<file path="src/rtl/bpred_btb.sv">
// Direct-mapped BTB with 2-bit saturating counters: Fetch-stage lookup, Execute-stage training.
// Define BPRED_GSHARE_EN to index the counters with PC index XOR global history (gshare).
module bpred_btb #(
    parameter int XLEN    = 32,
    parameter int ENTRIES = 64,
    parameter int TAG_W   = 8,
    parameter int CNT_W   = 16,
    parameter int GHR_W   = 6
) (
    input  logic             clk,
    input  logic             rst,
    input  logic [XLEN-1:0]  pcF,
    output logic             pred_hitF,
    output logic             pred_takenF,
    output logic [XLEN-1:0]  pred_targetF,
    input  logic             upd_validE,
    input  logic [XLEN-1:0]  upd_pcE,
    input  logic [XLEN-1:0]  upd_pc_plus_4E,
    input  logic             upd_branchE,
    input  logic             upd_jumpE,
    input  logic             upd_takenE,
    input  logic [XLEN-1:0]  upd_targetE,
    input  logic             pred_takenE,
    input  logic [XLEN-1:0]  pred_targetE,
    output logic             mispredictE,
    output logic [XLEN-1:0]  redirect_pcE,
    output logic [CNT_W-1:0] branch_cnt,
    output logic [CNT_W-1:0] mispred_cnt
);
    localparam int IDX_W = $clog2(ENTRIES);

    logic             validQ  [ENTRIES];
    logic [TAG_W-1:0] tagQ    [ENTRIES];
    logic             isJumpQ [ENTRIES];
    logic [XLEN-1:0]  targetQ [ENTRIES];
    logic [1:0]       ctrQ    [ENTRIES];
    logic [CNT_W-1:0] branchCntQ;
    logic [CNT_W-1:0] mispredCntQ;

    // Zero-padding above the PC lets a tag reach past XLEN without range errors.
    logic [XLEN+TAG_W-1:0] pcFPad;
    logic [XLEN+TAG_W-1:0] pcEPad;
    logic [IDX_W-1:0]      idxF;
    logic [IDX_W-1:0]      idxE;
    logic [IDX_W-1:0]      ctrIdxF;
    logic [IDX_W-1:0]      ctrIdxE;
    logic [TAG_W-1:0]      tagF;
    logic [TAG_W-1:0]      tagE;

    assign pcFPad = {{TAG_W{1'b0}}, pcF};
    assign pcEPad = {{TAG_W{1'b0}}, upd_pcE};
    assign idxF   = pcF[IDX_W+1:2];
    assign idxE   = upd_pcE[IDX_W+1:2];
    assign tagF   = pcFPad[IDX_W+2 +: TAG_W];
    assign tagE   = pcEPad[IDX_W+2 +: TAG_W];

    logic unusedOk;
    assign unusedOk = ^{pcFPad, pcEPad};

`ifdef BPRED_GSHARE_EN
    logic [GHR_W-1:0] ghrQ;
    logic [GHR_W:0]   ghrShift;

    assign ghrShift = {ghrQ, upd_takenE};
    assign ctrIdxF  = idxF ^ IDX_W'(ghrQ);
    assign ctrIdxE  = idxE ^ IDX_W'(ghrQ);

    // History advances on conditional branches only; jumps carry no direction information.
    always_ff @(posedge clk) begin
        if (rst) begin
            ghrQ <= '0;
        end else if (upd_validE && upd_branchE) begin
            ghrQ <= ghrShift[GHR_W-1:0];
        end
    end
`else
    assign ctrIdxF = idxF;
    assign ctrIdxE = idxE;
`endif

    // Fetch lookup reads the registered tables only, so a same-cycle update is not visible.
    always_comb begin
        pred_hitF    = validQ[idxF] && (tagQ[idxF] == tagF);
        pred_takenF  = pred_hitF && (isJumpQ[idxF] || ctrQ[ctrIdxF][1]);
        pred_targetF = pred_hitF ? targetQ[idxF] : '0;
    end

    logic       res;
    logic       hitE;
    logic [1:0] ctrE;
    logic [1:0] ctrTrained;

    always_comb begin
        res          = upd_validE && (upd_branchE || upd_jumpE);
        hitE         = validQ[idxE] && (tagQ[idxE] == tagE);
        ctrE         = ctrQ[ctrIdxE];
        mispredictE  = res && ((upd_takenE != pred_takenE) ||
                               (upd_takenE && (upd_targetE != pred_targetE)));
        redirect_pcE = (res && upd_takenE) ? upd_targetE : upd_pc_plus_4E;
        ctrTrained   = ctrE;
        if (upd_takenE && ctrE != 2'b11) begin
            ctrTrained = ctrE + 2'b01;
        end else if (!upd_takenE && ctrE != 2'b00) begin
            ctrTrained = ctrE - 2'b01;
        end
    end

    always_ff @(posedge clk) begin
        if (rst) begin
            for (int i = 0; i < ENTRIES; i++) begin
                validQ[i]  <= 1'b0;
                tagQ[i]    <= '0;
                isJumpQ[i] <= 1'b0;
                targetQ[i] <= '0;
                ctrQ[i]    <= 2'b01;
            end
            branchCntQ  <= '0;
            mispredCntQ <= '0;
        end else if (res) begin
            if (hitE && upd_jumpE) begin
                targetQ[idxE]  <= upd_targetE;
                isJumpQ[idxE]  <= 1'b1;
                ctrQ[ctrIdxE]  <= 2'b11;
            end else if (hitE) begin
                ctrQ[ctrIdxE] <= ctrTrained;
                if (upd_takenE) begin
                    targetQ[idxE] <= upd_targetE;
                end
            end else if (upd_takenE) begin
                // Miss on a taken branch/jump: overwrite whatever lives at this index.
                validQ[idxE]  <= 1'b1;
                tagQ[idxE]    <= tagE;
                targetQ[idxE] <= upd_targetE;
                isJumpQ[idxE] <= upd_jumpE;
                ctrQ[ctrIdxE] <= upd_jumpE ? 2'b11 : 2'b10;
            end
            if (branchCntQ != '1) begin
                branchCntQ <= branchCntQ + 1'b1;
            end
            if (mispredictE && mispredCntQ != '1) begin
                mispredCntQ <= mispredCntQ + 1'b1;
            end
        end
    end

    assign branch_cnt  = branchCntQ;
    assign mispred_cnt = mispredCntQ;
endmodule

</file>
<file path="config.mk">
export PLATFORM = asap7
export DESIGN_NAME = bpred_btb
export DESIGN_NICKNAME = d
export VERILOG_FILES = /design/src/rtl/bpred_btb.sv
export SDC_FILE = /design/constraint.sdc
export NUM_CORES = 2
export LEC_CHECK = 0
export BUFFER_PORTS_ARGS = -buffer_cell BUFx2_ASAP7_75t_R
export CORE_ASPECT_RATIO = 0.9
export CORE_MARGIN = 1.5
export CORE_UTILIZATION = 47
export CORNER = WC
export CTS_CLUSTER_SIZE = 14
export DETAILED_ROUTE_END_ITERATION = 7
export PLACE_DENSITY = 0.71
export SYNTH_ARGS = -nofsm -noshare
export SYNTH_HDL_FRONTEND = slang
export SYNTH_SLANG_ARGS = --single-unit
</file>
<file path="constraint.sdc">
# times in ps, capacitances in fF
create_clock -name clk -period 680 [get_ports clk]
set_input_delay 34 -clock clk [delete_from_list [all_inputs] [get_ports clk]]
set_output_delay 34 -clock clk [all_outputs]
set_load 10 [all_outputs]
</file>
==> out/qor.yml <==
cts:
  htreeDepth: 4
  cts_sinks: 2848
  clock_path_buffers: 4
  cts_buffers: 226
  clkLatencyLatePin_ps: 182
  tritoncts: "built"
  root_buffer: "BUFx16f"
  clk_pin_slew_ps: 19
yosys:
  synth-async-reset-ratio_pct: 0
  synth_top_cell_by_area: "DFFHQNx1"
  yosysSeqAreaShare_pct: 36.9
  yosysMostFrequentCell: "DFFHQNx1"
  synthCells: 17700
  ys.flop_type: "DFFHQNx1"
  yosys-top-cells-area: "DFFHQNx1, OAI21x1, OA21x2"
  avgSynthCellArea_sq_um: 0.127
  synth_warnings: 1
  ys_seq_elements: 2848
  syn_nets: 17800
  syn_area_sq_mm: 0.00225
  yosys-top-cells-count: "DFFHQNx1, OA21x2, OAI21x1"
  yosysTopAreaCellShare_pct: 36.9
  ys_types: 45
worst_setup_path:
  critPathKind: "reg2out"
  slowest_stage: "DFFHQNx1"
  cp_cell_sequence: "NAND2x1, OA211x2, OA21x2, OR3x1, OA211x2, OR3x1, OA21x2, XNOR2x2, AND5x1, AND4x2, BUFx12f, BUFx12f, OA211x2, BUFx6f"
  crit_fanout: 5
  crit_family: "compound AO/OA/AOI/OAI gates"
  cp-start-kind: "register"
  cp.arrival_ps: 962
  crit_required_ps: 646
  crit_path_end_kind: "output port"
  cp_num_buf_inv: 3
  slowest_delay_ps: 97
  cpMostUsedCell: "OA211x2"
timing:
  rsz0062_at_grt: "yes"
  hold_viol: 0
  fmax_ghz: 1.00
  slew_headroom_pct: 1.45
  final.min_clock_period_ps: 996
  worst_slew_pin_slew_ps: 315
  min_period_over_period_pct: 146
  clock_skew_ps: 20.2
  fin_setup_tns_ps: -593284
  finalSetupViolCount: 2850
  fin_ws_ps: -316
  drv_slew: 0
final_layout:
  antenna_cells: 0
  multi_input_area_sq_mm: 0.00122
  nets: 18300
  final_area_sq_mm: 0.00243
  fillers: 22700
  area_growth_pct: 7.96
  layout.cells.non_filler: 18900
  drive_gt1_share_pct: 39.6
  ff_latch_area_sq_um: 830
grt:
  grt_overflow_total: 0
  grt_start_max_net_pins: 87
  grtUsageTotal_pct: 14.0
  grt_pass1_vias: 144000
  grt_pass1_wl_um: 91100
routing:
  drt-m2-wl_um: 23000
  wl_m3_um: 30200
  dr.pass1.iters: 6
  ant_nets: 0
  post_drt_wl_per_cell_um: 3.47
  vias_per_cell: 9.20
  num_vias: 174000
  drt_wl_total_um: 65600
  drc: 0
  drtIter0Drc: 3975
  wl_m4_um: 10700
floorplan:
  rows: 242
  fp.dieW_um: 76.0
  die-area_sq_mm: 0.00522
  start_util_pct: 47.3
  io_pins: 266
  core_area_sq_mm: 0.00476
  die_h_um: 68.7
job:
  max_cap_viol_count: 0
outcome:
  status: "complete, but fails checks"
  violations: "setup timing"
placed_design:
  dpl_cell_area_sq_mm: 0.00228
  placed_cells: 18300
  io_buffers: 229
  gp_congestion: 0.658
  hpwlAfterDp_um: 42900
power_and_ir_drop:
  ir_drop_v: 0.00286
  p_leak_nw: 37200
  powerDensity_mw_per_mm2: 3740
worst_hold_path:
  hp-class: "in2reg"
[per-layer routing]
layer	GRT usage [%]	up-vias	share of wire [%]
M7	0.0378	-	0.030
M2	34.0	96300	35
M4	4.80	1209	16
M1	-	62100	-
M3	27.3	14100	46
M6	0.127	10	0.16
M5	2.08	68	2.4
[layout make-up]
class                   instances  area share (%)
clock buffers                 236            4.11
clock inverters                 8          0.0630
inverters                     604            1.11
multi-input cells           12200            50.2
flip-flops and latches       2848            34.2
well taps                     728           0.873
repair buffers               2286            9.44
[through the flow]
stage	hold slack, ps	setup slack (ps)	total power [mW]	utilization (%)
finish	29.7	-316	9.09	51.0
global route	16.7	-327	9.23	51.0
CTS	0.106	-329	9.06	50.5
detailed placement	88.8	-251	5.06	48.0
global placement	85.9	-251	5.06	48.0
floorplan	78.4	-70.3	4.87	-
[repair_timing]
item                                     CTS  global route
pin swaps                                 23            22
endpoints found under the setup margin  2847          2851
hold endpoints to repair                1474             0
setup buffers                             10            70
gates cloned                              18            82
gates resized for setup                  198           268
hold buffers                             122             0
[cell usage in the layout, fill, tap and decap left out, types with 28 or more instances in the layout]
| master | instances |
|---|---|
| AND2x2 | 1016 |
| BUFx6f | 448 |
| AOI211x1 | 82 |
| BUFx5 | 120 |
| AO31x2 | 30 |
| OAI21x1 | 2148 |
| OR2x2 | 146 |
| BUFx3 | 346 |
| OA21x2 | 2244 |
| OA22x2 | 55 |
| DFFHQNx1 | 2848 |
| AND3x1 | 933 |
| AOI21x1 | 52 |
| AO32x1 | 47 |
| BUFx2 | 1232 |
| NAND2x1 | 853 |
| OR3x1 | 477 |
| OA211x2 | 763 |
| NOR2x1 | 671 |
| AND4x1 | 29 |
| AO21x1 | 2075 |
| AO21x2 | 258 |
| OAI22x1 | 62 |
| INVx1 | 593 |
| AO221x1 | 28 |
| OR4x1 | 28 |
| NAND2x2 | 42 |
| BUFx12f | 90 |
| BUFx24 | 215 |
[worst min-delay path: stages]
cell    delay, ps
BUFx2          23
BUFx3          35
BUFx2          77
OA21x2         57
[worst paths after layout]
check / from / end / slack [ps] / cells after the start
worst max-delay path: tagQ[3][6] / pred_targetF[31] / -316 / 14
worst max register to register: tagQ[7][6] / targetQ[42][7] / -240 / 16
worst min register to register: mispred_cnt[15] / mispred_cnt[15] / 89 / 1
worst min-delay path: upd_targetE[29] / targetQ[26][29] / 30 / 4
[kinds of logic after synthesis]
family / count (synthesis) / share of synthesized area (%)
AO/OA/AOI/OAI: 7903 / 37.3
flip-flops: 2848 / 36.9
AND/OR/NAND/NOR: 4227 / 16.6
XOR/XNOR: 37 / 0.264
buffers and inverters: 2659 / 8.97
adder cells (fa/ha/maj): 1 / 0.00583
[report_power, final]
group,leakage [nW],switching (mW),internal [mW],total (mW)
combinational,27700,0.593,0.405,1.03
clock,2280,1.46,2.64,4.11
sequential,7190,0.00895,3.94,3.96
total,37200,2.07,6.99,9.09
[flip-flops by register name, summed over array words and instances, names as in the netlist]
register / count
branch_cnt: 16
ctrQ: 128
isJumpQ: 64
mispred_cnt: 16
tagQ: 512
targetQ: 2048
validQ: 64
(Power assumes the default switching activity.)
